This run uses the IHP SG13G2 PDK with a modified .lib file. The gates' delay, capacitance and power values were changed, so the results differ from those of the original IHP SG13G2. The other PDK files (.lef, .gds, wire RC) are unchanged.

**src/rtl/dc_strobe_tx_if.sv**
```systemverilog
// Handshake and latch-side signals of the data/strobe transmitter.
// The producer drives the master side; the transmitter is the slave.
interface dc_strobe_tx_if #(
    parameter int WIDTH = 8
);
    logic [WIDTH-1:0] data_in;
    logic             valid_in;
    logic             ready_out;
    logic             d;
    logic             c;
    logic             busy;
    logic             done;

    modport master (
        output data_in, valid_in,
        input  ready_out, d, c, busy, done
    );

    modport slave (
        input  data_in, valid_in,
        output ready_out, d, c, busy, done
    );
endinterface

```
**src/rtl/dc_strobe_tx.sv**
```systemverilog
// Serialises a parallel word onto d with a gating strobe c, timed so that a
// level-sensitive latch sees d set up before, stable during and held after c.
module dc_strobe_tx #(
    parameter int WIDTH     = 8,
    parameter int SETUP     = 1,
    parameter int PULSE     = 2,
    parameter int HOLD      = 1,
    parameter bit MSB_FIRST = 1'b1
) (
    input logic         clk,
    input logic         rst,
    dc_strobe_tx_if.slave bus
);

    localparam int MAX_PHASE = (SETUP > PULSE) ? ((SETUP > HOLD) ? SETUP : HOLD)
                                               : ((PULSE > HOLD) ? PULSE : HOLD);
    localparam int PW = $clog2(MAX_PHASE + 1);
    localparam int BW = $clog2(WIDTH + 1);

    localparam logic [PW-1:0] SETUP_LAST = PW'(SETUP - 1);
    localparam logic [PW-1:0] PULSE_LAST = PW'(PULSE - 1);
    localparam logic [PW-1:0] HOLD_LAST  = PW'(HOLD - 1);
    localparam logic [BW-1:0] BIT_LAST   = BW'(WIDTH - 1);

    typedef enum logic [1:0] {
        ST_IDLE,
        ST_SETUP,
        ST_STROBE,
        ST_HOLD
    } state_t;

    state_t           state;
    state_t           state_next;
    logic [PW-1:0]    phase_cnt;
    logic [BW-1:0]    bit_cnt;
    logic [WIDTH-1:0] shreg;
    logic [WIDTH-1:0] shreg_next;
    logic [WIDTH-1:0] load_word;
    logic             accept;
    logic             d_next;
    logic             c_next;
    logic             busy_next;
    logic             done_next;
    logic             ready_next;
    logic             d_r;
    logic             c_r;
    logic             busy_r;
    logic             done_r;
    logic             ready_r;

    assign accept        = bus.valid_in && ready_r;
    assign bus.d         = d_r;
    assign bus.c         = c_r;
    assign bus.busy      = busy_r;
    assign bus.done      = done_r;
    assign bus.ready_out = ready_r;

    // LSB-first words are reversed on load so the shifter always moves toward the MSB end.
    always_comb begin
        load_word = bus.data_in;
        if (!MSB_FIRST) begin
            for (int i = 0; i < WIDTH; i++) begin
                load_word[i] = bus.data_in[WIDTH-1-i];
            end
        end
    end

    always_ff @(posedge clk) begin
        if (rst) begin
            state     <= ST_IDLE;
            phase_cnt <= '0;
            bit_cnt   <= '0;
            shreg     <= '0;
            d_r       <= 1'b0;
            c_r       <= 1'b0;
            busy_r    <= 1'b0;
            done_r    <= 1'b0;
            ready_r   <= 1'b1;
        end else begin
            state <= state_next;
            shreg <= shreg_next;
            if (state_next != state || state == ST_IDLE) begin
                phase_cnt <= '0;
            end else begin
                phase_cnt <= phase_cnt + PW'(1);
            end
            if (state == ST_IDLE && accept) begin
                bit_cnt <= '0;
            end else if (state == ST_HOLD && state_next == ST_SETUP) begin
                bit_cnt <= bit_cnt + BW'(1);
            end
            d_r     <= d_next;
            c_r     <= c_next;
            busy_r  <= busy_next;
            done_r  <= done_next;
            ready_r <= ready_next;
        end
    end

    always_comb begin
        state_next = state;
        case (state)
            ST_IDLE:   if (accept) state_next = ST_SETUP;
            ST_SETUP:  if (phase_cnt == SETUP_LAST) state_next = ST_STROBE;
            ST_STROBE: if (phase_cnt == PULSE_LAST) state_next = ST_HOLD;
            ST_HOLD: begin
                if (phase_cnt == HOLD_LAST) begin
                    state_next = (bit_cnt == BIT_LAST) ? ST_IDLE : ST_SETUP;
                end
            end
            default:   state_next = ST_IDLE;
        endcase
    end

    // Outputs are decoded from the next state and registered, so d only moves on HOLD->SETUP.
    always_comb begin
        shreg_next = shreg;
        if (state == ST_IDLE && accept) begin
            shreg_next = load_word;
        end else if (state == ST_HOLD && state_next == ST_SETUP) begin
            shreg_next = shreg << 1;
        end
        d_next     = (state_next != ST_IDLE) && shreg_next[WIDTH-1];
        c_next     = (state_next == ST_STROBE);
        busy_next  = (state_next != ST_IDLE);
        ready_next = (state_next == ST_IDLE);
        done_next  = (state == ST_HOLD) && (state_next == ST_IDLE);
    end

endmodule

```
**src/flat_wrapper.sv**
```systemverilog
// flat-port wrapper written by rule: the top's interface ports become plain ports
module dc_strobe_tx_flat 
#(
    parameter int WIDTH     = 8,
    parameter int SETUP     = 1,
    parameter int PULSE     = 2,
    parameter int HOLD      = 1,
    parameter bit MSB_FIRST = 1'b1
)
  (clk, rst, bus_data_in, bus_valid_in, bus_ready_out, bus_d, bus_c, bus_busy, bus_done);
  dc_strobe_tx_if #(.WIDTH(WIDTH)) bus_i ();
  input logic clk;
  input logic rst;
  input wire logic [$bits(bus_i.data_in)-1:0] bus_data_in;
  input wire logic [$bits(bus_i.valid_in)-1:0] bus_valid_in;
  output wire logic [$bits(bus_i.ready_out)-1:0] bus_ready_out;
  output wire logic [$bits(bus_i.d)-1:0] bus_d;
  output wire logic [$bits(bus_i.c)-1:0] bus_c;
  output wire logic [$bits(bus_i.busy)-1:0] bus_busy;
  output wire logic [$bits(bus_i.done)-1:0] bus_done;
  assign bus_i.data_in = bus_data_in;
  assign bus_i.valid_in = bus_valid_in;
  assign bus_ready_out = bus_i.ready_out;
  assign bus_d = bus_i.d;
  assign bus_c = bus_i.c;
  assign bus_busy = bus_i.busy;
  assign bus_done = bus_i.done;
  dc_strobe_tx #(.WIDTH(WIDTH), .SETUP(SETUP), .PULSE(PULSE), .HOLD(HOLD), .MSB_FIRST(MSB_FIRST)) u_core (.clk(clk), .rst(rst), .bus(bus_i));
endmodule
```
**config.mk**
```make
export PLATFORM = ihp-sg13g2
export DESIGN_NAME = dc_strobe_tx_flat
export DESIGN_NICKNAME = d
export VERILOG_FILES = /design/src/rtl/dc_strobe_tx_if.sv /design/src/rtl/dc_strobe_tx.sv /design/src/flat_wrapper.sv
export SDC_FILE = /design/constraint.sdc
export NUM_CORES = 1
export LEC_CHECK = 0
export ABC_CLOCK_PERIOD_IN_PS = 3450
export BUFFER_PORTS_ARGS = -buffer_cell sg13g2_buf_2
export CAP_MARGIN = 20
export CORE_ASPECT_RATIO = 1.5
export CORE_MARGIN = 35
export CORE_UTILIZATION = 35
export CTS_CLUSTER_DIAMETER = 40
export DETAILED_ROUTE_END_ITERATION = 12
export GPL_TIMING_DRIVEN = 0
export LIB_FILES = /design/modified/sg13g2_stdcell_typ_1p20V_25C.lib
export RECOVER_POWER = 50
export SYNTH_ARGS = -nofsm -noshare
export SYNTH_HDL_FRONTEND = slang
export SYNTH_SLANG_ARGS = --single-unit
```
**constraint.sdc**
```tcl
create_clock -name clk -period 3.45 [get_ports clk]
set_clock_uncertainty 0.15 [all_clocks]
set_input_delay 0.1725 -clock clk [delete_from_list [all_inputs] [get_ports clk]]
set_output_delay 0.1725 -clock clk [all_outputs]
set_load 0.01 [all_outputs]
```
**ihp-sg13g2_excerpts/config.mk**
```make
# Excerpt of ihp-sg13g2/config.mk
# A value set with ?= is a default, which the design's own settings replace.
export DONT_USE_CELLS += \
sg13g2_lgcp_1 \
sg13g2_sighold \
sg13g2_slgcp_1 \
sg13g2_dfrbp_2
export IO_PLACER_V ?= Metal2
export IO_PLACER_H ?= Metal3
export CORE_MARGIN ?= 17.5
export PLACE_DENSITY ?= 0.65
export MIN_ROUTING_LAYER    ?= Metal2
export MAX_ROUTING_LAYER    ?= Metal5
```
**ihp-sg13g2_excerpts/tech.lef**
```lef
# Excerpt of ihp-sg13g2/lef/sg13g2_tech.lef
LAYER Metal2
  TYPE ROUTING ;
  DIRECTION VERTICAL ;
  PITCH 0.48 ;
  WIDTH 0.20 ;
END Metal2
LAYER Metal3
  TYPE ROUTING ;
  DIRECTION HORIZONTAL ;
  PITCH 0.42 ;
  WIDTH 0.20 ;
END Metal3
LAYER Metal4
  TYPE ROUTING ;
  DIRECTION VERTICAL ;
  PITCH 0.48 ;
  WIDTH 0.20 ;
END Metal4
LAYER Metal5
  TYPE ROUTING ;
  DIRECTION HORIZONTAL ;
  PITCH 0.42 ;
  WIDTH 0.20 ;
END Metal5
# Excerpt of ihp-sg13g2/lef/sg13g2_stdcell.lef
SITE CoreSite
  CLASS CORE ;
  SIZE 0.48 BY 3.78 ;
END CoreSite
```
**ihp-sg13g2_excerpts/setRC.tcl**
```tcl
# Excerpt of ihp-sg13g2/setRC.tcl
# Resistance in kohm and capacitance in pF, per um of wire. Final timing uses extracted values instead.
set_layer_rc -layer Metal2 -resistance 2.53519E-03 -capacitance 1.69121E-04
set_layer_rc -layer Metal3 -resistance 1.54329E-03 -capacitance 1.82832E-04
set_layer_rc -layer Metal4 -resistance 6.31424E-04 -capacitance 1.66454E-04
set_layer_rc -layer Metal5 -resistance 6.84051E-04 -capacitance 8.57431E-05
set_wire_rc -signal -resistance 2.07259E-03 -capacitance 1.73072E-04
set_wire_rc -clock -resistance 2.48603E-03 -capacitance 1.44812E-04
```
**ihp-sg13g2_excerpts/modified/cells.lib**
```liberty
/* modified .lib: these are not the original PDK's values */
/* Excerpt of the modified library that the flow read. Cells: for some kinds of gate, the type with
   the most total area after synthesis (run 1). Some cells of the worst setup path after synthesis
   (run 1) are included. Delay tables are given for some arcs of that path, cut to the rows and
   columns near its slews and loads. The other tables are samples, cut to their first index points.
   Everything else is left out. */
/* /design/modified/sg13g2_stdcell_typ_1p20V_25C.lib (modified) */
library (sg13g2_stdcell_typ_1p20V_25C) {
  delay_model : table_lookup;
  capacitive_load_unit (1,pf);
  leakage_power_unit : "1pW";
  time_unit : "1ns";
  voltage_unit : "1V";
  nom_voltage : 1.2;
  power_lut_template (POWER_7x7ds1) {
    variable_1 : input_transition_time;
    variable_2 : total_output_net_capacitance;
  }
  lu_table_template (TIMING_DELAY_7x7ds1) {
    variable_1 : input_net_transition;
    variable_2 : total_output_net_capacitance;
  }
  power_lut_template (passive_POWER_7x1ds1) {
    variable_1 : input_transition_time;
  }
  cell (sg13g2_a21oi_1) {
    area : 9.072;
    cell_leakage_power : 115.622;
    pin (Y) {
      direction : "output";
      function : "!((A1*A2)+B1)";
      internal_power () {
        related_pin : "B1";
        rise_power (POWER_7x7ds1) {
          index_1 ("0.0186, 0.0966, 0.174");
          index_2 ("0.001, 0.0234");
          values ( \
            "0.00308669, 0.00370255", \
            "0.00300488, 0.00336001", \
            "0.00321684, 0.00325465" \
          );
        }
      }
    }
    pin (A1) {
      direction : "input";
      capacitance : 0.00427977;
    }
    pin (A2) {
      direction : "input";
      capacitance : 0.00433028;
    }
    pin (B1) {
      direction : "input";
      capacitance : 0.00408717;
    }
  }
  cell (sg13g2_a21oi_2) {
    area : 14.5152;
    pin (Y) {
      direction : "output";
      function : "!((A1*A2)+B1)";
      timing () {
        related_pin : "A2";
        timing_sense : negative_unate;
        timing_type : combinational;
        cell_fall (TIMING_DELAY_7x7ds1) {
          index_1 ("0.0966, 0.174, 0.3294");
          index_2 ("0.001, 0.0468");
          values ( \
            "0.0714485, 0.182324", \
            "0.0901021, 0.215883", \
            "0.115742, 0.271305" \
          );
        }
      }
    }
    pin (A1) {
      direction : "input";
      capacitance : 0.00825452;
    }
    pin (A2) {
      direction : "input";
      capacitance : 0.008634;
    }
    pin (B1) {
      direction : "input";
      capacitance : 0.00800896;
    }
  }
  cell (sg13g2_and2_1) {
    area : 9.072;
    cell_leakage_power : 78.4377;
    pin (X) {
      direction : "output";
      function : "(A*B)";
      timing () {
        related_pin : "A";
        timing_sense : positive_unate;
        timing_type : combinational;
        cell_rise (TIMING_DELAY_7x7ds1) {
          index_1 ("0.0186, 0.0966");
          index_2 ("0.001, 0.0234, 0.039");
          values ( \
            "0.0430934, 0.0878033, 0.11621", \
            "0.0640167, 0.109359, 0.137717" \
          );
        }
      }
    }
    pin (A) {
      direction : "input";
      capacitance : 0.00345788;
    }
    pin (B) {
      direction : "input";
      capacitance : 0.00344912;
    }
  }
  cell (sg13g2_buf_16) {
    area : 45.36;
    pin (X) {
      direction : "output";
      function : "A";
      timing () {
        related_pin : "A";
        timing_sense : positive_unate;
        timing_type : combinational;
        cell_fall (TIMING_DELAY_7x7ds1) {
          index_1 ("0.0186, 0.0966");
          index_2 ("0.001, 0.3744");
          values ( \
            "0.0757475, 0.155472", \
            "0.120188, 0.201466" \
          );
        }
      }
    }
    pin (A) {
      direction : "input";
      capacitance : 0.0165384;
    }
  }
  cell (sg13g2_buf_2) {
    area : 9.072;
    cell_leakage_power : 101.665;
    pin (X) {
      direction : "output";
      function : "A";
    }
    pin (A) {
      direction : "input";
      capacitance : 0.00254068;
    }
  }
  cell (sg13g2_dfrbpq_1) {
    area : 48.9888;
    cell_leakage_power : 541.147;
    pin (Q) {
      direction : "output";
      function : "IQ";
      timing () {
        related_pin : "CLK";
        timing_sense : non_unate;
        timing_type : rising_edge;
        cell_fall (TIMING_DELAY_7x7ds1) {
          index_1 ("0.0186, 0.0966, 0.174");
          index_2 ("0.001, 0.0234");
          values ( \
            "0.160456, 0.217483", \
            "0.19957, 0.256727", \
            "0.225864, 0.282991" \
          );
        }
      }
    }
    pin (CLK) {
      direction : "input";
      capacitance : 0.00373907;
      internal_power () {
        rise_power (passive_POWER_7x1ds1) {
          index_1 ("0.0186, 0.0966");
          values ( \
            "0.0115991, 0.0111935" \
          );
        }
      }
    }
    pin (D) {
      direction : "input";
      capacitance : 0.00191649;
    }
    pin (RESET_B) {
      direction : "input";
      capacitance : 0.00686699;
    }
    ff (IQ,IQN) {
      clear : "RESET_B'";
      clocked_on : "CLK";
      next_state : "D";
    }
  }
  cell (sg13g2_inv_1) {
    area : 5.4432;
    cell_leakage_power : 59.223;
    pin (Y) {
      direction : "output";
      function : "!(A)";
      timing () {
        related_pin : "A";
        timing_sense : negative_unate;
        timing_type : combinational;
        cell_rise (TIMING_DELAY_7x7ds1) {
          index_1 ("0.0186, 0.0966, 0.174");
          index_2 ("0.001, 0.0234");
          values ( \
            "0.0238551, 0.0984804", \
            "0.0462067, 0.14776", \
            "0.0573728, 0.186795" \
          );
        }
      }
    }
    pin (A) {
      direction : "input";
      capacitance : 0.00289612;
    }
  }
  cell (sg13g2_mux2_1) {
    area : 18.144;
    cell_leakage_power : 211.852;
    pin (X) {
      direction : "output";
      function : "(!S*A0)+(S*A1)";
      timing () {
        related_pin : "A0";
        timing_sense : positive_unate;
        timing_type : combinational;
        cell_fall (TIMING_DELAY_7x7ds1) {
          index_1 ("0.0186, 0.0966, 0.174");
          index_2 ("0.001, 0.0234");
          values ( \
            "0.115651, 0.204223", \
            "0.153252, 0.243122", \
            "0.181738, 0.274307" \
          );
        }
      }
    }
    pin (A0) {
      direction : "input";
      capacitance : 0.00342008;
    }
    pin (A1) {
      direction : "input";
      capacitance : 0.00354807;
    }
    pin (S) {
      direction : "input";
      capacitance : 0.00621188;
    }
  }
  cell (sg13g2_nand2_1) {
    area : 7.2576;
    cell_leakage_power : 79.6207;
    pin (Y) {
      direction : "output";
      function : "!(A*B)";
      timing () {
        related_pin : "A";
        timing_sense : negative_unate;
        timing_type : combinational;
        cell_rise (TIMING_DELAY_7x7ds1) {
          index_1 ("0.0186, 0.0966");
          index_2 ("0.001, 0.0234, 0.039");
          values ( \
            "0.0154482, 0.059065, 0.0884653", \
            "0.0297198, 0.0880688, 0.118518" \
          );
        }
      }
      internal_power () {
        related_pin : "B";
        rise_power (POWER_7x7ds1) {
          index_1 ("0.0186, 0.0966, 0.174");
          index_2 ("0.001, 0.0234");
          values ( \
            "0.00189897, 0.0020426", \
            "0.00175046, 0.00191008", \
            "0.00186371, 0.00185004" \
          );
        }
      }
    }
    pin (A) {
      direction : "input";
      capacitance : 0.00415574;
    }
    pin (B) {
      direction : "input";
      capacitance : 0.00428849;
    }
  }
  cell (sg13g2_nor2_1) {
    area : 7.2576;
    cell_leakage_power : 54.7295;
    pin (Y) {
      direction : "output";
      function : "!(A+B)";
    }
    pin (A) {
      direction : "input";
      capacitance : 0.00301027;
    }
    pin (B) {
      direction : "input";
      capacitance : 0.00288987;
    }
  }
  cell (sg13g2_nor2b_1) {
    area : 9.072;
    pin (Y) {
      direction : "output";
      function : "!(A+!B_N)";
      timing () {
        related_pin : "B_N";
        timing_sense : positive_unate;
        timing_type : combinational;
        cell_fall (TIMING_DELAY_7x7ds1) {
          index_1 ("0.0966, 0.174, 0.3294");
          index_2 ("0.001, 0.0234");
          values ( \
            "0.0997097, 0.159295", \
            "0.122098, 0.182742", \
            "0.15314, 0.21662" \
          );
        }
      }
    }
    pin (A) {
      direction : "input";
      capacitance : 0.00289425;
    }
    pin (B_N) {
      direction : "input";
      capacitance : 0.00224327;
    }
  }
  cell (sg13g2_o21ai_1) {
    area : 9.072;
    cell_leakage_power : 153.234;
    pin (Y) {
      direction : "output";
      function : "!((A1+A2)*B1)";
      timing () {
        related_pin : "A1";
        timing_sense : negative_unate;
        timing_type : combinational;
        cell_rise (TIMING_DELAY_7x7ds1) {
          index_1 ("0.0186, 0.0966");
          index_2 ("0.001, 0.0234");
          values ( \
            "0.0855571, 0.286243", \
            "0.122046, 0.327721" \
          );
        }
      }
    }
    pin (A1) {
      direction : "input";
      capacitance : 0.00418072;
    }
    pin (A2) {
      direction : "input";
      capacitance : 0.00414234;
    }
    pin (B1) {
      direction : "input";
      capacitance : 0.00397994;
    }
  }
  cell (sg13g2_or2_2) {
    area : 10.8864;
    cell_leakage_power : 205.105;
    pin (X) {
      direction : "output";
      function : "(A+B)";
      timing () {
        related_pin : "A";
        timing_sense : positive_unate;
        timing_type : combinational;
        cell_rise (TIMING_DELAY_7x7ds1) {
          index_1 ("0.0186, 0.0966, 0.174");
          index_2 ("0.001, 0.0468");
          values ( \
            "0.0579223, 0.120223", \
            "0.0940661, 0.157035", \
            "0.118757, 0.18359" \
          );
        }
      }
    }
    pin (A) {
      direction : "input";
      capacitance : 0.00250521;
    }
    pin (B) {
      direction : "input";
      capacitance : 0.0023293;
    }
  }
  cell (sg13g2_tiehi) {
    area : 7.2576;
    cell_leakage_power : 36.001;
    pin (L_HI) {
      direction : "output";
      function : "1";
    }
  }
  cell (sg13g2_xnor2_1) {
    area : 14.5152;
    cell_leakage_power : 112.965;
    pin (Y) {
      direction : "output";
      function : "!(A^B)";
      timing () {
        related_pin : "A";
        timing_sense : non_unate;
        timing_type : combinational;
        cell_rise (TIMING_DELAY_7x7ds1) {
          index_1 ("0.0186, 0.0966, 0.174");
          index_2 ("0.001, 0.0234, 0.039");
          values ( \
            "0.0489565, 0.167773, 0.248712", \
            "0.073744, 0.196725, 0.277991", \
            "0.0891425, 0.22173, 0.303699" \
          );
        }
      }
    }
    pin (A) {
      direction : "input";
      capacitance : 0.00680237;
    }
    pin (B) {
      direction : "input";
      capacitance : 0.00615686;
    }
  }
}
```
Results with the modified .lib:
==> Word-level counts from Yosys, hierarchy flattened <==
Cells that the tools add are included.
{ "word_totals": {"mem_count": 0, "in_bits": 11, "mem_bits_ro": 0, "word_cells": 41, "out_inout_bits": 5, "reg_bits": 21, "ramBits": 0, "latchBits": 0} }
{ "classes": {"n_eq_ne": 8, "multipliers": 0, "reduce_logical": 13, "order_cmp": 0, "shifts": 0, "add_sub_neg": 2, "muxes": 8, "bitwise_logic": 0, "n_div": 0} }
{ "ops": {"columns": ["cell", "n"], "rows": [
  ["2-to-1 mux 8 bit", 2],
  ["2-to-1 mux 2 bit", 4],
  ["one-hot mux 2 bit (4 select lines)", 1],
  ["equality test 2 x 1 -> 1 bit, second input constant", 3],
  ["equality test 2 bit, second input constant", 3],
  ["zero test 2 bit", 3],
  ["logical AND 1 bit", 5],
  ["adder 4 x 1 -> 4 bit, second input constant", 1],
  ["equality test 4 x 3 -> 1 bit, second input constant", 1],
  ["nonzero test 2 bit", 2],
  ["OR reduction 2 bit", 2],
  ["adder 2 x 1 -> 2 bit, second input constant", 1],
  ["!= test 2 bit", 1],
  ["logical OR 1 bit", 1],
  ["2-to-1 mux 1 bit", 1]
]} }

==> Longest topological paths before layout <==
Gate-level depths: netlist (run 1).
{ "logic_depth": {"ltp_word": 9, "mapped_depth": 6, "depth_no_buf": 4} }

==> Worst setup path after synthesis (run 1) <==
OpenSTA, ideal clock, no wires.
{ "synth_timing": {"path_kind": "register to register", "from": "register u_core.state[1]", "to": "register u_core.bit_cnt[2]", "stages_incl_launch_ff": 6, "synth_period_minus_slack_ns": 1.143, "slack_ns": 2.307, "t_required_ns": 3.171, "setup_time_ns": 0.129, "n_path_buf": 1, "arrival_time_ns": 0.863, "path_cell_list": "dfrbpq_1 > buf_16 > nor2_2 > a21oi_2 > nor2b_1 > mux2_1"} }
{ "synth_between": {"elab_chain_cells": 4, "word_cells_on_any_way": 13, "classes_between": "eq/ne: 4; mux: 5; reduce/logical: 4"} }
{ "synth_lines": {"columns": ["element", "line_no", "source"], "rows": [
  ["start, declared", "dc_strobe_tx.sv:32", "state_t state;"],
  ["start signal, assigned", "dc_strobe_tx.sv:80", "state <= state_next;"],
  ["equality test 2 bit (tied with other cells)", "dc_strobe_tx.sv:89, dc_strobe_tx.sv:102", null],
  ["one-hot mux 2 bit (4 select lines)", "dc_strobe_tx.sv:102", "case (state)"],
  ["equality test 2 x 1 -> 1 bit", "dc_strobe_tx.sv:89", "end else if (state == ST_HOLD && state_next == ST_SETUP) begin"],
  ["logical AND 1 bit", "dc_strobe_tx.sv:89", null],
  ["end signal, assigned", "dc_strobe_tx.sv:90", "bit_cnt <= bit_cnt + BW'(1);"],
  ["end, declared", "dc_strobe_tx.sv:35", "logic [BW-1:0] bit_cnt;"]
]} }
Parallel ways exist; a longest one is shown, timed or not.
A chain may end at the register's enable or synchronous reset.

==> Final worst setup path (run 1) <==
Ends and elaborated chain as after synthesis.

==> Use of the excerpt's cells after synthesis (run 1) <==
{ "synth_cell_usage": {"columns": ["cell", "n", "total_area_um2"], "rows": [
  ["dfrbpq_1", 21, 1028.8],
  ["a21oi_1", 12, 108.9],
  ["nand2_1", 15, 108.9],
  ["o21ai_1", 12, 108.9],
  ["buf_2", 6, 54.4],
  ["nor2_1", 7, 50.8],
  ["buf_16", 1, 45.4],
  ["and2_1", 4, 36.3],
  ["nor2b_1", 4, 36.3],
  ["inv_1", 4, 21.8],
  ["mux2_1", 1, 18.1],
  ["a21oi_2", 1, 14.5],
  ["xnor2_1", 1, 14.5],
  ["or2_2", 1, 10.9],
  ["tiehi", 1, 7.3],
  ["other types (13)", 44, 466.3],
  ["all cells", 135, 2131.9]
]} }

==> Cell delays on the worst setup path before layout (run 1) <==
OpenSTA, ideal clock, no wires.
{ "synth_launch": {"path_kind": "register to register", "launch_clk_at_ns": 0.0000} }
{ "synth_path_arcs": {"columns": ["cell", "pins", "edge_in_out", "input_transition_ns", "load_cap_pF", "cell_delay_ns"], "rows": [
  ["dfrbpq_1", "CLK to Q", "rise to fall", 0.0000, 0.0163, 0.1900],
  ["buf_16", "A to X", "fall to fall", 0.0606, 0.0349, 0.1070],
  ["nor2_2", "B to Y", "fall to rise", 0.0287, 0.0439, 0.1769],
  ["a21oi_2", "A2 to Y", "rise to fall", 0.2121, 0.0216, 0.1562],
  ["nor2b_1", "B_N to Y", "fall to fall", 0.1056, 0.0034, 0.1086],
  ["mux2_1", "A0 to X", "fall to fall", 0.0294, 0.0019, 0.1245]
]} }
{ "synth_path_end": {"arrival_time_ns": 0.8632, "t_required_ns": 3.1707, "slack_ns": 2.3075} }

Results with the modified .lib:
==> results.md, run 1 <==
* Power Total at between 600 and 700 µW
* Full die area at between 0.02 and 0.025 mm²
* Core outline area at 0.005748 mm²
* # rows at 24
* Num Clock Sinks at 21
* Peak VDD IR at 1.697 mV
* Tcrit/Tclk final at a little under 60%
* Setup TNS at 0 ps
* Element type at the critical path end: flop
* Kind of critical path: reg2reg
* Initial core utilization at a little under two fifths
* Crit Path Max Fanout at 8
* Via total after detailed routing at between 1000 and 1500
* R2r startpoint: u_core.state[1]$_SDFF_PP0_
* Netlist cell types at 28
* Die Ht at roughly 170 µm
* Max_cap viols at 0
* Leakage at ~130 nW
* Synth top area share at just under 50%
* Worst-path clk slew at around 60 ps
* Delay of the slowest critical-path stage at 480 ps
* TAP cells at 0
* Avg WL per Cell at ~23 µm
* Max Root-Sink Buffers at 2
* Reg2Reg Setup Slack at roughly 1400 ps
* Layout cell share with drive strength beyond 1 at between 10% and 20%
* RSZ-0062 raised after global routing: no
* CP cell instances: dlygate4sd3_1 > buf_1 > nor2_1 > buf_1 > a21oi_2 > nor2b_1 > mux2_1
* Post-DRT Antenna Nets at 0
* Synth area leaders: dfrbpq_1, nand2_1, a21oi_1
* Min-delay worst type: in2reg
* TritonCTS clock tree: done
* Worst EP required at 3420 ps
* Status: finished, final reports clean
* Register-to-Register Path Depth at 7
* Syn Inst Count at 135
* Worst Min Path Start: bus_data_in[7]
* P&R area growth vs syn at 23.92%
* Pins over their fanout limit at 0
* DRT iter0 DRCs at 32
* PnR worst setup slack at between 1000 and 1500 ps
* All-layer global routing usage at roughly 2.8%
* P_int at slightly below 500 µW
* Commonest cells post-synth: dfrbpq_1, nand2_1, a21oi_1, o21ai_1
* Routability Congestion at around 0.47
* Vias/cell at around 5.6
* Syn avg cell area at about 16 µm²
* Critical R2R Capture: u_core.bit_cnt[2]$_SDFFE_PP0P_
* Vias in the first global route at around 1100
* Max Clk Rate at 496.9 MHz
* Worst EP arrival at slightly below 2000 ps
* H-tree Lvls at 2
* Synth Flop Type: dfrbpq_1
* Nets@finish at between 200 and 250
* Max Used Layer: Metal4
* Pwr dens at approximately 240 mW/mm²
* First-pass GRT wire length at between 6000 and 7000 µm
* Sequential element share of the synthesized area at between 40% and 50%
* Final Max Slew Viols at 0
* Final min period at 2012 ps
* Final Hold Vio Count at 0
* Clock power share at 24.9%
* Sw frac at between 20 and 25%
* Top-count cell post-synth: dfrbpq_1
* Gate power share at 14.6%
* Family with the most delay on the worst path: buffers and inverters
* Root buf cell: buf_4
* Slew headroom at around nine tenths
* Metal3 routed WL at ~1600 µm
* Initial antenna violation count at 0
* Half-perimeter wire length after placement at between 3000 and 4000 µm
* I/O Pins at 16
* Critical path buffers and inverters at 3
* Synth warnings at 1
* Finished Layout Cells at about 190
* Largest area contributor in the netlist: dfrbpq_1
* Metal4 WL at 142 µm
* Mapped cell area at ~0.0021 mm²
* CTS buffer count at 5
* Skew-Pair Late Insertion Delay at between 200 and 250 ps
* Seq cells post-synth at 21
* CP max stage cell: dlygate4sd3_1
* 1st-pass router iterations at 4
* ANT cells at 0
* Metal2 wire length at around 2600 µm
* Most common cell on crit path: buf_1
* # DRC at 0
* WL final at around 4400 µm
* Fillcell total at around 360
* Placed Cells at ~180
* Worst Hold Path EP: u_core.bus.d$_SDFF_PP0_
* Crit start category: flop
* Switching power at between 100 and 150 µW
* Largest net degree at the start of global routing at 9
* Slew @ Worst Pin at just under 300 ps
* Register share of total power at between 60% and 70%
* WHS Path Cells at 3
* Die Wd at about 130 µm
* Total grt overflow at 0
* IO Port Bufs at 14
* Placement Setup Slack at between 1500 and 2000 ps
* Final setup fails at 0
worst max-delay path by stage:
stage,from,end,depth (start not counted)
after floorplan,u_core.state[1]$_SDFF_PP0_,u_core.bit_cnt[2]$_SDFFE_PP0P_,5
after global placement,u_core.state[1]$_SDFF_PP0_,u_core.bit_cnt[2]$_SDFFE_PP0P_,5
after detailed placement,u_core.state[1]$_SDFF_PP0_,u_core.bit_cnt[2]$_SDFFE_PP0P_,7
after CTS,u_core.state[1]$_SDFF_PP0_,u_core.bit_cnt[2]$_SDFFE_PP0P_,7
after global routing,u_core.state[1]$_SDFF_PP0_,u_core.bit_cnt[2]$_SDFFE_PP0P_,7
final,u_core.state[1]$_SDFF_PP0_,u_core.bit_cnt[2]$_SDFFE_PP0P_,7
tightest hold or removal path, stage by stage:
cell and delay [ps]:
buf_2 70, a221oi_1 80, nor2b_1 60
registers in the layout, summed over array words and instances (netlist names):
| name | cells |
|---|---|
| u_core.bit_cnt | 4 |
| u_core.bus.d | 1 |
| u_core.bus.busy | 1 |
| u_core.bus.done | 1 |
| u_core.bus.c | 1 |
| u_core.phase_cnt | 2 |
| u_core.bus.ready_out | 1 |
| u_core.shreg | 8 |
| u_core.state | 2 |
layout by cell type (no fill, tap or decap):
cell            n
a21o_1          2
a21oi_1        12
a21oi_2         1
a221oi_1        2
a22oi_1         1
and2_1          4
and3_1          2
buf_1          13
buf_2          14
buf_4           9
dfrbpq_1       21
dlygate4sd3_1   8
inv_1           4
mux2_1          1
nand2_1        15
nand2b_1        9
nand3_1         9
nand4_1         8
nor2_1          8
nor2_2          2
nor2b_1         4
nor3_1          4
nor3_2          1
nor4_1          1
o21ai_1        12
or2_2           1
tiehi          21
xnor2_1         1
xor2_1          1
per-layer routing:
layer,vias up,global-route usage (%)
Metal5,-,0
Metal4,0,0
Metal2,474,8.122
Metal1,577,-
Metal3,28,3.787
logic make-up after synthesis:
logic type | count (synthesis) | share of synthesized area, %
XOR/XNOR | 2 | 1.362
AO/OA/AOI/OAI | 30 | 13.96
buffers and inverters | 12 | 6.383
other | 1 | 0.3404
AND/OR/NAND/NOR | 68 | 28.85
multiplexers | 1 | 0.8511
flip-flops | 21 | 48.26
per-stage QoR:
step	util, %	hold slack (ps)	area (µm²)
floorplan	-	116.0	2277
global placement	41.82	142.9	2404
detailed placement	42.71	148.7	2455
CTS	46.72	60.94	2685
global route	45.96	58.38	2642
finish	45.96	65.85	2642
cell type report:
| class | instances | area, µm² | share of cell area [%] |
|---|---|---|---|
| multi-input combinational | 101 | 956.2 | 36.20 |
| sequential | 21 | 1029 | 38.94 |
| inverter | 4 | 21.77 | 0.8242 |
| buffer | 8 | 83.46 | 3.159 |
| tie | 21 | 152.4 | 5.769 |
| timing repair buffer | 28 | 283.0 | 10.71 |
| clock buffer | 8 | 116.1 | 4.396 |
repair_timing:
item	4_1_cts	5_1_grt
endpoints found under the setup margin	0	0
hold buffers	7	0
resized for setup	0	0
endpoints found under the hold margin	7	0
setup buffers	0	0
power groups by stage:
stage | Clock, mW | Sequential (mW) | Combinational [mW]
detailed placement | 0 | 0.386 | 0.0933
finish | 0.156 | 0.379 | 0.0916
global placement | 0 | 0.385 | 0.0884
CTS | 0.160 | 0.380 | 0.0987
global route | 0.169 | 0.380 | 0.101
floorplan | 0 | 0.386 | 0.0677
No activity file was read; power rests on OpenSTA's default activity.
==> inputs of run 2 (changes only) <==
--- a/config.mk
+++ b/config.mk
@@ -5,7 +5,7 @@
 export SDC_FILE = /design/constraint.sdc
 export NUM_CORES = 1
 export LEC_CHECK = 0
-export ABC_CLOCK_PERIOD_IN_PS = 3450
+export ABC_CLOCK_PERIOD_IN_PS = 1630
 export BUFFER_PORTS_ARGS = -buffer_cell sg13g2_buf_2
 export CAP_MARGIN = 20
 export CORE_ASPECT_RATIO = 1.5
==> constraint.sdc (replaced) <==
create_clock -name clk -period 1.63 [get_ports clk]
set_clock_uncertainty 0.15 [all_clocks]
set_input_delay 0.0815 -clock clk [delete_from_list [all_inputs] [get_ports clk]]
set_output_delay 0.0815 -clock clk [all_outputs]
set_load 0.01 [all_outputs]
Results with the modified .lib:
==> run 2 against run 1 <==
Compared with the run above:
- sequential power up 110%
- hold slack worse by 30 ps
- wire length down 0.20%
==> results.md, run 2 (synthesized netlist as in run 1, its figures left out) <==
* ANT cells at 0
* Final min period at about 1500 ps
* Top flop regs: u_core.shreg: 8 flops, u_core.bit_cnt: 4 flops
* Die Ht at ~170 µm
* Register share of total power at about three fifths
* Min-delay worst type: in2reg
* P_int at 1.069 mW
* Layout cell share with drive strength beyond 1 at 17.10%
* Half-perimeter wire length after placement at roughly 3400 µm
* Post-DRT Antenna Nets at 0
* Vias in the first global route at 1106
* Initial antenna violation count at 0
* H-tree Lvls at 2
* Via total after detailed routing at between 1000 and 1500
* PnR worst setup slack at between 100 and 150 ps
* Tcrit/Tclk final at between 90% and 100%
* Metal2 Use GR at between 8 and 9%
* Nets@finish at 203
* Fillcell total at between 300 and 400
* Final Max Slew Viols at 0
* TAP cells at 0
* Slew @ Worst Pin at 455.8 ps
* Leakage at 132.0 nW
* Reg with most FFs: u_core.shreg
* Worst Min Path Start: rst
* Sw frac at between 20 and 25%
* Placement Setup Slack at between 15 and 20 ps
* Element type at the critical path end: flop
* Peak VDD IR at roughly 3.6 mV
* Metal4 Use GR at 0%
* Max Clk Rate at 654.4 MHz
* WL final at 4408 µm
* Status: finished, final reports clean
* RSZ-0062 raised after global routing: no
* Worst EP arrival at about 1500 ps
* Global routing usage on Metal3 at ~3.8%
* Crit Path Max Fanout at 8
* Worst-path clk slew at around 60 ps
* TritonCTS clock tree: done
* Routability Congestion at 0.4678
* Final Hold Vio Count at 0
* Slew headroom at slightly above 80%
* Switching power at around 280 µW
* Num Clock Sinks at 21
* All-layer global routing usage at under 10%
* Root buf cell: buf_4
* Avg WL per Cell at roughly 23 µm
* Placed Cells at ~180
* Max reg flops at 8
* Power Total at roughly 1.3 mW
* 1st-pass router iterations at 4
* Pwr dens at around 500 mW/mm²
* Setup TNS at 0 ps
* GRT busiest layer: Metal2
* Max Root-Sink Buffers at 2
* Crit start category: flop
* Vias/cell at about 5.7
* IO Port Bufs at 14
* Worst EP required at ~1600 ps
* Reg2Reg Setup Slack at ~100 ps
* Max_cap viols at 0
* CTS buffer count at 5
* Skew-Pair Late Insertion Delay at around 240 ps
* Final setup fails at 0
* # DRC at 0
* WHS at about 35 ps
* Full die area at 0.02214 mm²
* I/O Pins at 16
* Largest net degree at the start of global routing at 9
* Most frequent cells in the layout: dfrbpq_1, tiehi, buf_2
* Die Wd at 133.7 µm
* Pins over their fanout limit at 0
* Clock power share at ~25%
* Core outline area at 0.005748 mm²
* Crit path launch: u_core.state[0]$_SDFF_PP0_
* Kind of critical path: reg2reg
* Postcts setup bufs at 0
* Initial core utilization at a little under two fifths
* DRT iter0 DRCs at 33
* # rows at 24
* First-pass GRT wire length at approximately 7000 µm
* Finished Layout Cells at 193
* P&R area growth vs syn at 27.15%
* R2r startpoint: u_core.state[0]$_SDFF_PP0_
* Gate power share at between 15 and 20%
* Total grt overflow at 0
[run 2: final cells by class]
type | count | area [µm²] | area share [%]
Inverter | 4 | 21.77 | 0.8032
Clock buffer | 8 | 116.1 | 4.284
Sequential cell | 21 | 1029 | 37.95
Buffer | 8 | 114.3 | 4.217
Timing Repair Buffer | 30 | 321.1 | 11.85
Multi-Input combinational cell | 101 | 956.2 | 35.27
Tie cell | 21 | 152.4 | 5.622
[run 2: worst max-delay path, cell delays in order (launching register included)]
cell	delay, ps
dfrbpq_1	240
buf_2	140
buf_1	210
nand3_1	70
buf_2	110
buf_1	200
o21ai_1	210
nand3_1	80
[run 2: path summary, 6_finish.rpt]
path | endpoint | cells past startpoint
worst min register to register | u_core.shreg[2]$_SDFFE_PP0P_ | 2
worst min-delay path | u_core.shreg[0]$_SDFFE_PP0P_ | 3
worst max-delay path | u_core.shreg[6]$_SDFFE_PP0P_ | 7
worst max register to register | u_core.shreg[6]$_SDFFE_PP0P_ | 7
[run 2: through the flow]
| step | instance area (µm²) | util, % |
|---|---|---|
| 2_1_floorplan | 2277 | - |
| 3_3_place_gp | 2404 | 41.82 |
| 3_5_place_dp | 2455 | 42.71 |
| 4_1_cts | 2720 | 47.32 |
| 5_1_grt | 2711 | 47.16 |
| 6_report | 2711 | 47.16 |
[run 2: repair_timing]
| item | CTS | global route |
|---|---|---|
| hold endpoints to repair | 11 | 0 |
| gates resized for setup | 1 | 2 |
| hold buffers | 9 | 0 |
| setup endpoints to repair | 1 | 3 |
[run 2: power by group through the flow]
stage                     logic (mW)  registers (mW)  clock network [mW]
final                          0.212           0.804               0.330
after detailed placement       0.198           0.817                   0
after global placement         0.187           0.816                   0
after floorplan                0.143           0.816                   0
after CTS                      0.213           0.804               0.338
after global routing           0.231           0.806               0.358
[run 2: layer usage]
| layer | share of wire (%) | wire length [µm] | up-vias |
|---|---|---|---|
| Metal2 | 60 | 2636 | 489 |
| Metal4 | 3.7 | 161 | 0 |
| Metal3 | 37 | 1610 | 34 |
| Metal5 | 0 | 0 | - |
| Metal1 | - | - | 578 |
==> inputs of run 3 (changes only) <==
--- a/config.mk
+++ b/config.mk
@@ -5,17 +5,18 @@
 export SDC_FILE = /design/constraint.sdc
 export NUM_CORES = 1
 export LEC_CHECK = 0
-export ABC_CLOCK_PERIOD_IN_PS = 1630
+export ABC_CLOCK_PERIOD_IN_PS = 1500
 export BUFFER_PORTS_ARGS = -buffer_cell sg13g2_buf_2
 export CAP_MARGIN = 20
-export CORE_ASPECT_RATIO = 1.5
 export CORE_MARGIN = 35
-export CORE_UTILIZATION = 35
+export CORE_UTILIZATION = 45
 export CTS_CLUSTER_DIAMETER = 40
 export DETAILED_ROUTE_END_ITERATION = 12
 export GPL_TIMING_DRIVEN = 0
 export LIB_FILES = /design/modified/sg13g2_stdcell_typ_1p20V_25C.lib
+export PLACE_DENSITY = 0.66
 export RECOVER_POWER = 50
+export SLEW_MARGIN = 20
 export SYNTH_ARGS = -nofsm -noshare
 export SYNTH_HDL_FRONTEND = slang
 export SYNTH_SLANG_ARGS = --single-unit
==> constraint.sdc (replaced) <==
create_clock -name clk -period 1.5 [get_ports clk]
set_clock_uncertainty 0.15 [all_clocks]
set_input_delay 0.075 -clock clk [delete_from_list [all_inputs] [get_ports clk]]
set_output_delay 0.075 -clock clk [all_outputs]
set_load 0.01 [all_outputs]
Results with the modified .lib:
==> run 3 against run 2 <==
Compared with the run above:
- critical path depth rose by 1
- hold slack improved by 1.0 ps
- count of clock-buffer cells in the layout stayed put
- fmax grew 8.6%
- utilization up 15 points
- largest cell class unchanged
- largest power group unchanged
==> results.md, run 3 (synthesized netlist as in run 1, its figures left out) <==
* Status: finished, final reports clean
* Layout cell share with drive strength beyond 1 at 18.88%
* Nets@finish at between 200 and 250
* All-layer global routing usage at under 10%
* Total grt overflow at 0
* Initial antenna violation count at 0
* R2r startpoint: u_core.state[1]$_SDFF_PP0_
* 1st-pass router iterations at 4
* IO Port Bufs at 14
* Placed Cells at 176
* H-tree Lvls at 2
* Max Root-Sink Buffers at 2
* Worst EP arrival at ~1400 ps
* Tcrit/Tclk final at a little over nine tenths
* Final setup fails at 0
* Slew @ Worst Pin at around 320 ps
* Crit start category: flop
* Most frequent cells in the layout: buf_2, dfrbpq_1, tiehi
* WL final at 4362 µm
* Delay of the slowest critical-path stage at ~230 ps
* DRT iter0 DRCs at between 60 and 70
* Initial core utilization at 48.33%
* P&R area growth vs syn at 27.57%
* Fin area at 0.002720 mm²
* Critical path buffers and inverters at 4
* CP max stage cell: dfrbpq_1
* Critical R2R Capture: u_core.bit_cnt[2]$_SDFFE_PP0P_
* Half-perimeter wire length after placement at 3134 µm
* Crit Path Max Fanout at 8
* Max Clk Rate at 710.9 MHz
* Core outline area at about 0.0044 mm²
* Vias/cell at 5.735
* Peak VDD IR at 5.665 mV
* CP cell instances: buf_16 > buf_2 > nor2_2 > buf_4 > a21oi_2 > buf_2 > and2_1 > mux2_1
* Crit path launch: u_core.state[1]$_SDFF_PP0_
* CTS buffer count at 5
* Reg2Reg Setup Slack at 90 ps
* First-pass GRT wire length at 6645 µm
* Placed Area at around 0.0025 mm²
* Multi-input logic area at around 960 µm²
* Reg area at 0.001029 mm²
* WHS at 36.41 ps
* Skew-Pair Late Insertion Delay at 270 ps
* Worst Min Path Start: rst
* ANT cells at 0
* Final Hold Vio Count at 0
* # DRC at 0
* Metal3 routed WL at about 1700 µm
* Top flop regs: u_core.shreg: 8 flops, u_core.bit_cnt: 4 flops
* TAP cells at 0
* Die Ht at 138.8 µm
* Register-to-Register Path Depth at 8
* Via total after detailed routing at around 1100
* Kind of critical path: reg2reg
* I/O Pins at 16
* Max reg flops at 8
* RSZ-0062 raised after global routing: no
* Finished Layout Cells at 196
* Pins over their fanout limit at 0
* Avg WL per Cell at 22.26 µm
* WHS Path Cells at 5
* Commonest non-fill, non-tap cell in the layout: buf_2
* Pwr dens at approximately 520 mW/mm²
* Num Clock Sinks at 21
* Final min period at 1407 ps
* Largest net degree at the start of global routing at 9
* Worst EP required at 1490 ps
* TritonCTS clock tree: done
* Metal4 WL at between 200 and 250 µm
* Worst-path clk slew at between 100 and 150 ps
* Die Wd at between 100 and 150 µm
* Family with the most delay on the worst path: buffers and inverters
* Final Max Slew Viols at 0
* Full die area at slightly below 0.02 mm²
* Power Total at between 1 and 1.5 mW
* # rows at 17
* Reg with most FFs: u_core.shreg
* Most common cell on crit path: buf_2
* Leakage at a little over 80 nW
* Element type at the critical path end: flop
* Fillcell total at 238
* Vias in the first global route at 1036
* Slew headroom at between 80 and 90%
* Max_cap viols at 0
* Min-delay worst type: in2reg
* Metal2 wire length at approximately 2400 µm
* Routability Congestion at slightly below 0.5
* Root buf cell: buf_2
* Post-DRT Antenna Nets at 0
* Worst Hold Path EP: u_core.shreg[5]$_SDFFE_PP0P_
* Setup TNS at 0 ps
## run 3: report_power, final
| part | internal, mW | switching (mW) | total (mW) |
|---|---|---|---|
| combinational | 0.114 | 0.126 | 0.240 |
| sequential | 0.845 | 0.0213 | 0.866 |
| clock | 0.144 | 0.155 | 0.298 |
| total | 1.10 | 0.302 | 1.40 |
## run 3: area by class of cell
cell class	instances	share of cell area, %
timing repair buffer	33	13.01
multi-input combinational	101	35.29
clock buffer	8	3.269
inverter	4	0.8005
sequential	21	37.82
buffer	8	4.203
tie	21	5.604
## run 3: worst max-delay path by stage
| stage | endpoint | slack, ps | cells past startpoint |
|---|---|---|---|
| final | u_core.bit_cnt[2]$_SDFFE_PP0P_ | 90 | 8 |
| after CTS | u_core.bit_cnt[2]$_SDFFE_PP0P_ | 20 | 7 |
| after global placement | u_core.bit_cnt[2]$_SDFFE_PP0P_ | 260 | 5 |
| after detailed placement | u_core.bit_cnt[2]$_SDFFE_PP0P_ | -120 | 7 |
| after floorplan | u_core.bit_cnt[2]$_SDFFE_PP0P_ | 360 | 5 |
| after global routing | u_core.shreg[7]$_SDFF_PP0_ | 9 | 6 |
## run 3: metrics by stage
stage | setup slack [ps] | util (%)
6_report | 93.29 | 61.66
2_1_floorplan | 357.5 | -
3_5_place_dp | -116.3 | 55.66
4_1_cts | 20.63 | 61.13
3_3_place_gp | 257.7 | 54.50
5_1_grt | 9.496 | 61.66
## run 3: repair_timing
action                     CTS  global route
pin swaps                    0             1
setup buffers                0             3
setup endpoints to repair   10             9
hold endpoints to repair    11             0
hold buffers                 9             0
resized for setup            3             3
## run 3: worst min-delay path, cell delays in order
cell and delay, ps:
buf_2 140, nand2b_1 70, a21oi_1 30, o21ai_1 60, nand3_1 50
## run 3: layer usage
layer   track usage [%]  part of all wire, %
Metal5                0                0.092
Metal4                0                  4.7
Metal3            4.488                   40
Metal2            8.050                   55
